### src/rtl/game_flow_fsm.sv
// Multi-round game-flow controller: idle, countdown, play, result hold, end.
// Optional pause state is enabled with the GAME_PAUSE_EN macro.
module game_flow_fsm #(
    parameter int CLK_HZ     = 50_000_000,
    parameter int CTWN_SEC   = 3,
    parameter int RSLT_SEC   = 2,
    parameter int NUM_ROUNDS = 3,
    localparam int MAXS = (CTWN_SEC > RSLT_SEC) ? CTWN_SEC : RSLT_SEC,
    localparam int SW   = $clog2(MAXS + 1),
    localparam int RW   = $clog2(NUM_ROUNDS + 1),
    localparam int PW   = (CLK_HZ > 1) ? $clog2(CLK_HZ) : 1
) (
    input  logic          clk,
    input  logic          rst,
    input  logic          start,
    input  logic          pause,
    input  logic          round_over,
    output logic [2:0]    state,
    output logic [SW-1:0] sec_left,
    output logic [RW-1:0] round_idx,
    output logic          countdown_finish,
    output logic          play_en,
    output logic          game_done
);

    typedef enum logic [2:0] {
        IDLE = 3'd0,
        CTWN = 3'd1,
        PLAY = 3'd2,
        ENDS = 3'd3,
        RSLT = 3'd4,
        PAUS = 3'd5
    } state_t;

    state_t        state_q, state_d;
    logic [SW-1:0] sec_d;
    logic [RW-1:0] rnd_d;
    logic [PW-1:0] presc;
    logic          start_q;
    logic          start_rise;
    logic          sec_tick;
    logic          timed;

`ifdef GAME_PAUSE_EN
    logic pause_q;
    logic pause_rise;

    assign pause_rise = pause & ~pause_q;
`else
    logic unused_pause;

    assign unused_pause = pause;
`endif

    assign start_rise = start & ~start_q;
    assign timed      = (state_q == CTWN) || (state_q == RSLT);
    assign sec_tick   = timed && (presc == PW'(CLK_HZ - 1));

    always_comb begin
        state_d = state_q;
        sec_d   = sec_left;
        rnd_d   = round_idx;
        case (state_q)
            IDLE: begin
                if (start_rise) begin
                    state_d = CTWN;
                    sec_d   = SW'(CTWN_SEC);
                    rnd_d   = '0;
                end
            end
            CTWN: begin
                if (sec_tick) begin
                    if (sec_left == SW'(1)) begin
                        state_d = PLAY;
                        sec_d   = '0;
                    end else begin
                        sec_d = sec_left - SW'(1);
                    end
                end
            end
            PLAY: begin
                if (round_over) begin
                    if (round_idx == RW'(NUM_ROUNDS - 1)) begin
                        state_d = ENDS;
                    end else begin
                        state_d = RSLT;
                        sec_d   = SW'(RSLT_SEC);
                    end
                end
`ifdef GAME_PAUSE_EN
                else if (pause_rise) begin
                    state_d = PAUS;
                end
`endif
            end
`ifdef GAME_PAUSE_EN
            PAUS: begin
                // abort wins over resume when both buttons rise together
                if (start_rise) begin
                    state_d = IDLE;
                    rnd_d   = '0;
                end else if (pause_rise) begin
                    state_d = PLAY;
                end
            end
`endif
            RSLT: begin
                if (sec_tick) begin
                    if (sec_left == SW'(1)) begin
                        state_d = CTWN;
                        sec_d   = SW'(CTWN_SEC);
                        rnd_d   = round_idx + RW'(1);
                    end else begin
                        sec_d = sec_left - SW'(1);
                    end
                end
            end
            ENDS: begin
                if (start_rise) begin
                    state_d = IDLE;
                    rnd_d   = '0;
                end
            end
            default: begin
                state_d = IDLE;
                sec_d   = '0;
                rnd_d   = '0;
            end
        endcase
    end

    always_ff @(posedge clk or posedge rst) begin
        if (rst) begin
            state_q   <= IDLE;
            sec_left  <= '0;
            round_idx <= '0;
            presc     <= '0;
            start_q   <= 1'b1;
        end else begin
            state_q   <= state_d;
            sec_left  <= sec_d;
            round_idx <= rnd_d;
            start_q   <= start;
            if (!timed || (state_d != state_q) || sec_tick) begin
                presc <= '0;
            end else begin
                presc <= presc + PW'(1);
            end
        end
    end

`ifdef GAME_PAUSE_EN
    always_ff @(posedge clk or posedge rst) begin
        if (rst) begin
            pause_q <= 1'b1;
        end else begin
            pause_q <= pause;
        end
    end
`endif

    assign state            = state_q;
    assign countdown_finish = (state_q == CTWN) && sec_tick &&
                              (sec_left == SW'(1));
    assign play_en          = (state_q == PLAY);
    assign game_done        = (state_q == ENDS);

endmodule

### config.mk
export PLATFORM = ihp-sg13g2
export DESIGN_NAME = game_flow_fsm
export DESIGN_NICKNAME = d
export VERILOG_FILES = /design/src/rtl/game_flow_fsm.sv
export SDC_FILE = /design/constraint.sdc
export NUM_CORES = 1
export LEC_CHECK = 0
export BUFFER_PORTS_ARGS = -buffer_cell sg13g2_buf_2
export CAP_MARGIN = 20
export CORE_AREA = 20 20 97 100
export CTS_BUF_LIST = sg13g2_buf_16
export DETAILED_ROUTE_END_ITERATION = 6
export DIE_AREA = 0 0 117 120
export PLACE_DENSITY = 0.84
export SLEW_MARGIN = 20
export SYNTH_ARGS = -nofsm -noshare
export SYNTH_HDL_FRONTEND = slang
export SYNTH_SLANG_ARGS = --single-unit
### constraint.sdc
create_clock -name clk -period 1.9 [get_ports clk]
set_clock_uncertainty 0.15 [all_clocks]
set_input_delay 0.285 -clock clk [delete_from_list [all_inputs] [get_ports clk]]
set_output_delay 0.285 -clock clk [all_outputs]
set_load 0.01 [all_outputs]
==> results of run 1 <==
==> critical path: cells and delay by family (launching register included) <==
family | cells | cell delay, ns
AND/OR/NAND/NOR | 5 | 0.87
buffers and inverters | 1 | 0.09
flip-flops | 1 | 0.22
==> logic make-up (layout without fill, tap and decap cells) <==
logic type	count (synthesis)	count (layout)	share of synthesized area, %
AND/OR/NAND/NOR	106	106	28.70
flip-flops	34	34	49.33
AO/OA/AOI/OAI	29	29	8.163
XOR/XNOR	19	19	8.168
buffers and inverters	19	54	5.105
multiplexers	1	1	0.5374
==> per-layer routing <==
| layer | share of wire (%) | up-vias | global-route usage (%) |
|---|---|---|---|
| Metal1 | - | 804 | - |
| Metal2 | 57 | 642 | 14.76 |
| Metal3 | 41 | 14 | 7.941 |
| Metal4 | 1.3 | 0 | 0 |
| Metal5 | 0 | - | 0 |
==> state kept, by name, indices dropped and copies added, names as in the netlist <==
| name | count |
|---|---|
| round_idx | 2 |
| sec_left | 2 |
| presc | 26 |
| state | 3 |
| start_q | 1 |
==> layout by cell type (no fill, tap or decap), types with 2 or more instances in the layout <==
master	instances
nor2_1	32
and2_1	6
dfrbpq_1	34
nand4_1	10
nor3_1	6
o21ai_1	12
nand3_1	11
a21oi_1	11
buf_2	14
or3_1	2
buf_16	9
nor2b_1	5
nor3_2	2
xor2_1	12
nand2b_1	7
xnor2_1	7
and4_1	3
buf_1	14
inv_1	17
nand2_1	14
nor4_1	2
a22oi_1	5
==> worst max-delay path by stage <==
stage,startpoint,to,slack (ns),depth (start not counted)
after global routing,presc[13]$_DFF_PP0_,countdown_finish,0.02,6
after global placement,presc[0]$_DFF_PP0_,presc[21]$_DFF_PP0_,0.30,7
after detailed placement,presc[1]$_DFF_PP0_,presc[21]$_DFF_PP0_,0.23,7
final,presc[1]$_DFF_PP0_,countdown_finish,0.12,6
after CTS,presc[1]$_DFF_PP0_,countdown_finish,0.11,6
after floorplan,presc[0]$_DFF_PP0_,countdown_finish,0.34,6
==> power by group through the flow <==
stage                     registers [mW]  logic (mW)  clock network (mW)
after global routing               0.950      0.0188               0.989
after global placement             0.957      0.0168                   0
final                              0.950      0.0168               0.956
after detailed placement           0.957      0.0170                   0
after CTS                          0.950      0.0171               0.967
after floorplan                    0.957     0.00960                   0
==> through the flow <==
stage               hold slack, ns  total power [mW]  instance area [um^2]  worst slack (ns)
floorplan                   0.1146            0.9667                  3377            0.3361
global placement            0.1291            0.9737                  3493            0.2996
detailed placement          0.1321            0.9740                  3493            0.2333
CTS                         0.1036             1.934                  3934            0.1149
global route                0.1173             1.958                  3934           0.02389
finish                      0.1075             1.924                  3934            0.1237
==> layout make-up <==
cell class,instances,share of cell area (%)
clock buffer,9,10.38
clock inverter,6,0.8303
inverter,11,1.522
multi-input combinational,155,39.11
sequential,34,42.34
timing repair buffer,28,5.812
==> results.py, run 1 <==
metrics = {
    "status": {
        "outcome": "complete, no violations",
    },
    "power": {
        "power.leakage_nw": 142.9,
        "seqPwrFrac_pct": 49.4,
        "pwr-share-clk_pct": 49.7,
        "cellInternalPower_mw": 1.651,
        "p_sw_share_pct": 14.17,
        "power.density_mw_per_mm2": 489.0,
        "switchingPower_mw": 0.2726,
        "ir_drop_v": 0.002612,
        "combPwrFrac_pct": 0.9,
    },
    "routing": {
        "drt_iter0_drc": 73,
        "metal2_length_um": 2908,
        "route.vias.total": 1460,
        "drt_first_pass_iters": 4,
        "wl_metal4_um": 66,
        "drt-total-wl_um": 5070,
        "ant_nets": 0,
        "viasPerCell": 6.008,
        "wl_metal3_um": 2095,
        "route.detailed.drc": 0,
        "wl_per_cell_um": 20.86,
    },
    "global_routing": {
        "grt_max_degree": 9,
        "grt-ovfl-total": 0,
        "grt_pass1_vias": 1475,
        "grt_pass1_wl_um": 8546,
        "track_usage_pct": 5.426,
        "antenna_found_initial": 0,
    },
    "clocking": {
        "htreeDepth": 3,
        "cts_made_buffers": 9,
        "worstSkewPairLatency_ns": 0.16,
        "cts-resized-gates": 0,
        "cts.sinks": 34,
        "hold_buffers": 0,
        "clk_pin_slew_ns": 0.02,
        "cts_root_buf": "buf_16",
        "cts_setup_buffers": 0,
        "clockBufferDepth": 2,
        "cts_tree": "done",
    },
    "floorplan": {
        "ios": 15,
        "die_h_um": 120,
        "fp.dieArea_mm2": 0.01404,
        "rows": 20,
        "num_tap_cells": 0,
        "core_mm2": 0.005806,
        "die_w_um": 117,
        "start_util_pct": 58.16,
    },
    "layout": {
        "fillers": 274,
        "syn_to_final_growth_pct": 16.50,
        "multi_input_area_mm2": 0.001539,
        "n_antenna_cell": 0,
        "finalNonFillerCells": 243,
        "final-seq-area_mm2": 0.001666,
        "fin_nets": 244,
        "drive_gt1_share_pct": 11.52,
        "final_util_pct": 67.75,
    },
    "logic_synthesis": {
        "synth_flop_cell": "dfrbpq_1",
        "yosysTopAreaCell": "dfrbpq_1",
        "syn_inst": 208,
        "synthTopCellsByArea": "dfrbpq_1 (49%), nor2_1 (6.9%), xor2_1 (5.2%)",
        "postSynthAreaPerCell_um2": 16.23,
        "synth_nets": 213,
        "synth_top_area_share_pct": 49.33,
        "synthTopCellsByCount": "dfrbpq_1 (34), nor2_1 (32), nand2_1 (14), o21ai_1 (12), xor2_1 (12)",
        "synth_seq_cells": 34,
        "yosysMostFrequentCell": "dfrbpq_1",
        "ys.warnings.count": 1,
        "yosysSeqAreaShare_pct": 49.33,
        "synth_area_mm2": 0.003377,
        "post_synth_num_cell_types": 30,
    },
    "critical_path": {
        "cp-end-kind": "output pin",
        "worstSetupPathType": "reg2out",
        "crit_top_cell": "and2_1",
        "required_ns": 1.46,
        "worst_setup_path_start_kind": "flip-flop",
        "cp_cell_sequence": "and4_2 > nand4_1 > nor4_2 > and2_1 > and2_1 > buf_2",
        "r2r_end": "presc[21]$_DFF_PP0_",
        "crit_slowest_cell": "and4_2",
        "r2r_cells": 7,
        "r2r_setup_slack_ns": 0.23,
        "crit_path_max_fanout": 6,
        "critical-path-max-stage-delay_ns": 0.24,
        "r2r-start": "presc[1]$_DFF_PP0_",
        "arrival_ns": 1.34,
    },
    "timing": {
        "worstMarginPinSlew_ns": 0.2505,
        "rsz0062_at_grt": "false",
        "drv_fanout": 0,
        "min_period_over_period_pct": 93.49,
        "min_period_ns": 1.776,
        "slew_violations": 0,
        "setup_viol_count_final": 0,
        "fmax_mhz": 563.0,
        "hold_violations": 0,
        "final.setup.tns_ns": 0,
        "relSlewSlack_pct": 90.01,
    },
    "flow_run": {
        "cap_violations": 0,
    },
    "min_path": {
        "min_from": "start",
        "hold_depth": 2,
        "hold_end": "start_q$_DFF_PP1_",
        "hp-class": "in2reg",
    },
    "place": {
        "hpwl_um": 3688,
        "io_buffers": 13,
        "dp_cells": 228,
        "gp_congestion": 0.4816,
    },
}
(Power assumes the default switching activity.)
==> run 2, diff against run 1 <==
- BUFFER_PORTS_ARGS: -buffer_cell sg13g2_buf_2 -> -buffer_cell sg13g2_buf_1
- CORE_AREA: 20 20 97 100 -> 18 18 95 98
- CTS_CLUSTER_SIZE: not set -> 8
- DIE_AREA: 0 0 117 120 -> 0 0 113 116
==> results.py, run 2 (synthesized netlist as in run 1, its figures left out) <==
metrics = {
    "clocking": {
        "cts_root_buf": "buf_16",
        "cts_tree": "done",
        "cts_setup_buffers": 0,
        "worstSkewPairLatency_ns": 0.16,
        "htreeDepth": 3,
        "cts.sinks": 34,
        "clk_pin_slew_ns": 0.02,
        "hold_buffers": 0,
        "clockBufferDepth": 2,
        "cts-resized-gates": 0,
        "cts_made_buffers": 9,
    },
    "routing": {
        "route.vias.total": 1485,
        "route.detailed.drc": 0,
        "wl_per_cell_um": 20.60,
        "drt-total-wl_um": 5067,
        "drt_iter0_drc": 125,
        "ant_nets": 0,
        "drt_first_pass_iters": 4,
        "viasPerCell": 6.037,
    },
    "place": {
        "io_buffers": 13,
        "gp_congestion": 0.4721,
        "hpwl_um": 3833,
        "dp_cells": 231,
    },
    "floorplan": {
        "rows": 20,
        "core_mm2": 0.005770,
        "die_w_um": 113,
        "fp.dieArea_mm2": 0.01311,
        "num_tap_cells": 0,
        "die_h_um": 116,
        "start_util_pct": 58.52,
        "ios": 15,
    },
    "timing": {
        "holdWs_ns": 0.1324,
        "fmax_mhz": 580.6,
        "worstMarginPinSlew_ns": 0.2689,
        "rsz0062_at_grt": "false",
        "final.setup.tns_ns": 0,
        "setup_viol_count_final": 0,
        "slew_violations": 0,
        "min_period_ns": 1.722,
        "relSlewSlack_pct": 89.28,
        "drv_fanout": 0,
        "hold_violations": 0,
        "min_period_over_period_pct": 90.64,
    },
    "critical_path": {
        "crit_path_max_fanout": 5,
        "cp-end-kind": "output pin",
        "required_ns": 1.46,
        "arrival_ns": 1.29,
        "worstSetupPathType": "reg2out",
        "worst_setup_path_start_kind": "flip-flop",
    },
    "flow_run": {
        "cap_violations": 0,
    },
    "layout": {
        "largest_register_ffs": 26,
        "layout_commonest_cell": "dfrbpq_1",
        "drive_gt1_share_pct": 5.691,
        "final_util_pct": 68.11,
        "n_antenna_cell": 0,
        "regMostFlops": "presc",
        "syn_to_final_growth_pct": 16.39,
        "final_cell_mix": "dfrbpq_1 (34), nor2_1 (32), buf_1 (31)",
        "finalNonFillerCells": 246,
        "fin_nets": 247,
    },
    "global_routing": {
        "grt_pass1_wl_um": 8359,
        "antenna_found_initial": 0,
        "track_usage_pct": 5.825,
        "grt_pass1_vias": 1429,
        "grt_max_degree": 9,
        "grt-ovfl-total": 0,
    },
    "power": {
        "finalPower_mw": 1.910,
        "ir_drop_v": 0.004580,
        "power.leakage_nw": 142.6,
        "power.density_mw_per_mm2": 486.1,
    },
    "status": {
        "outcome": "complete, no violations",
    },
    "min_path": {
        "hp-class": "in2reg",
    },
}
run 2: cell count changes in the layout (fill, tap and decap cells not counted), sizes merged:
cell  before  now
buf       37   40
run 2: cell type report:
type	instances	area, um^2
clock buffer	9	408.2
inverter	11	59.88
sequential	34	1666
timing repair buffer	31	225.0
fill	269	1840
multi-input combinational	155	1539
clock inverter	6	32.66
run 2: through the flow:
stage / instance area [um^2] / setup WS [ns]
after floorplan: 3377 / 0.3361
after global placement: 3489 / 0.3000
after detailed placement: 3489 / 0.2625
after CTS: 3930 / 0.1298
after global routing: 3930 / 0.009315
final: 3930 / 0.1778
run 2: path summary, 6_finish.rpt:
kind,to,cells past startpoint,slack [ns],startpoint
setup / recovery,countdown_finish,6,0.18,presc[2]$_DFF_PP0_
hold / removal,start_q$_DFF_PP1_,2,0.13,start
setup reg to reg,presc[2]$_DFF_PP0_,6,0.26,presc[13]$_DFF_PP0_
hold reg to reg,presc[12]$_DFF_PP0_,2,0.15,presc[12]$_DFF_PP0_
max in group asynchronous,presc[11]$_DFF_PP0_,4,0.89,rst
min in group asynchronous,start_q$_DFF_PP1_,2,0.22,rst
run 2: worst max-delay path, stage by stage, from the launching register on:
cell and delay [ns]:
dfrbpq_1 0.21, and4_2 0.24, nand4_1 0.19, nor4_2 0.16, and2_1 0.14, and2_1 0.10
buf_1 0.10
run 2: layer usage:
metal	track usage, %	vias to the layer above	routed length, um	share of wire [%]
Metal1	-	805	-	-
Metal5	0	-	0	0
Metal2	15.42	639	2873	57
Metal4	0	0	194	3.8
Metal3	8.564	41	1999	39
run 2: power by group:
group | total (mW) | switching (mW) | internal (mW)
clock | 0.943 | 0.248 | 0.696
combinational | 0.0163 | 0.0118 | 0.00454
sequential | 0.951 | 0.000426 | 0.950
==> run 3, diff against run 2 <==
- CAP_MARGIN: 20 -> not set
- CTS_BUF_LIST: sg13g2_buf_16 -> sg13g2_buf_4
==> results.py, run 3 (synthesized netlist as in run 1, its figures left out) <==
metrics = {
    "status": {
        "outcome": "complete, no violations",
    },
    "place": {
        "gp_congestion": 0.4721,
        "dpl_cell_area_mm2": 0.003489,
        "pre_cts_slack_ns": 0.2625,
        "hpwl_um": 3833,
        "io_buffers": 13,
    },
    "critical_path": {
        "required_ns": 1.46,
        "worstSetupPathType": "reg2out",
        "crit_path_max_fanout": 5,
        "cp-end-kind": "output pin",
        "r2r_setup_slack_ns": 0.24,
        "arrival_ns": 1.34,
        "worst_setup_path_start_kind": "flip-flop",
    },
    "routing": {
        "metal2_length_um": 2856,
        "wl_metal4_um": 172,
        "wl_metal3_um": 2019,
        "drt_first_pass_iters": 4,
        "route.vias.total": 1495,
        "drt_iter0_drc": 95,
        "ant_nets": 0,
        "route.detailed.drc": 0,
        "viasPerCell": 5.980,
        "drt-total-wl_um": 5048,
        "wl_per_cell_um": 20.19,
    },
    "floorplan": {
        "core_mm2": 0.005770,
        "ios": 15,
        "die_w_um": 113,
        "fp.dieArea_mm2": 0.01311,
        "start_util_pct": 58.52,
        "rows": 20,
        "die_h_um": 116,
        "num_tap_cells": 0,
    },
    "layout": {
        "drive_gt1_share_pct": 5.600,
        "fin_nets": 251,
        "final_cell_mix": "buf_1 (35), dfrbpq_1 (34), nor2_1 (32)",
        "final_design_area_no_fill_mm2": 0.003681,
        "syn_to_final_growth_pct": 9.027,
        "multi_input_area_mm2": 0.001539,
        "layout_commonest_cell": "buf_1",
        "largest_register_ffs": 26,
        "regMostFlops": "presc",
        "fillers": 295,
        "n_antenna_cell": 0,
        "final-seq-area_mm2": 0.001666,
    },
    "global_routing": {
        "grt_pass1_wl_um": 8172,
        "grt-ovfl-total": 0,
        "track_usage_pct": 5.684,
        "antenna_found_initial": 0,
        "grt_pass1_vias": 1412,
        "grt_max_degree": 9,
    },
    "timing": {
        "relSlewSlack_pct": 89.90,
        "fmax_mhz": 562.3,
        "worstMarginPinSlew_ns": 0.2532,
        "min_period_ns": 1.778,
        "final.setup.tns_ns": 0,
        "drv_fanout": 0,
        "worst_slack_ns": 0.1216,
        "holdWs_ns": 0.06279,
        "slew_violations": 0,
        "setup_viol_count_final": 0,
        "hold_violations": 0,
        "min_period_over_period_pct": 93.60,
    },
    "clocking": {
        "clk_pin_slew_ns": 0.04,
        "cts_tree": "done",
        "clockBufferDepth": 2,
        "htreeDepth": 3,
        "cts-resized-gates": 0,
        "worstSkewPairLatency_ns": 0.22,
        "cts_root_buf": "buf_4",
        "hold_buffers": 0,
        "cts_made_buffers": 9,
        "cts.sinks": 34,
    },
    "min_path": {
        "hp-class": "in2reg",
    },
    "power": {
        "power.density_mw_per_mm2": 357.3,
        "power.leakage_nw": 147.4,
        "ir_drop_v": 0.002185,
    },
    "flow_run": {
        "cap_violations": 0,
    },
}
[run 3: cell count changes in the layout (fill, tap and decap cells not counted)]
cell    delta
buf_4      +9
buf_1      +4
buf_16     -9
[run 3: critical path, cell delays in order (launching register included)]
cell	delay [ns]
dfrbpq_1	0.22
and4_2	0.24
nand4_1	0.17
nor4_2	0.16
and2_1	0.14
and2_1	0.10
buf_1	0.10
[run 3: report_power, final]
part | internal [mW] | switching (mW)
logic | 0.00453 | 0.0118
clock network | 0.183 | 0.170
registers | 0.946 | 0.000426
[run 3: path summary, 6_finish.rpt]
check	cells after the start	end	startpoint
min in group asynchronous	2	start_q$_DFF_PP1_	rst
setup / recovery	6	countdown_finish	presc[1]$_DFF_PP0_
max in group asynchronous	4	presc[11]$_DFF_PP0_	rst
hold reg to reg	2	presc[15]$_DFF_PP0_	presc[15]$_DFF_PP0_
hold / removal	2	start_q$_DFF_PP1_	start
setup reg to reg	7	presc[2]$_DFF_PP0_	presc[13]$_DFF_PP0_
[run 3: final cells by class]
| cell class | count | area share [%] |
|---|---|---|
| Clock buffer | 9 | 3.549 |
| Clock inverter | 6 | 0.8871 |
| Multi-Input combinational cell | 155 | 41.79 |
| Sequential cell | 34 | 45.24 |
| Inverter | 11 | 1.626 |
| Timing Repair Buffer | 35 | 6.900 |
[run 3: repair_timing]
action	CTS	global route
hold endpoints to repair	0	0
endpoints found under the setup margin	0	1
setup buffers	0	4
[run 3: layer usage]
metal	share of wire, %	up-vias	GRT usage [%]
Metal4	3.4	0	0
Metal1	-	818	-
Metal5	0	-	0
Metal3	40	33	8.424
Metal2	57	644	14.96
[run 3: through the flow]
| step | power [mW] | util [%] | instances |
|---|---|---|---|
| 4_1_cts | 1.325 | 63.30 | 246 |
| 6_report | 1.315 | 63.81 | 250 |
| 3_5_place_dp | 0.9737 | 60.47 | 231 |
| 5_1_grt | 1.358 | 63.81 | 250 |
| 3_3_place_gp | 0.9733 | 60.47 | 231 |
| 2_1_floorplan | 0.9667 | - | 208 |
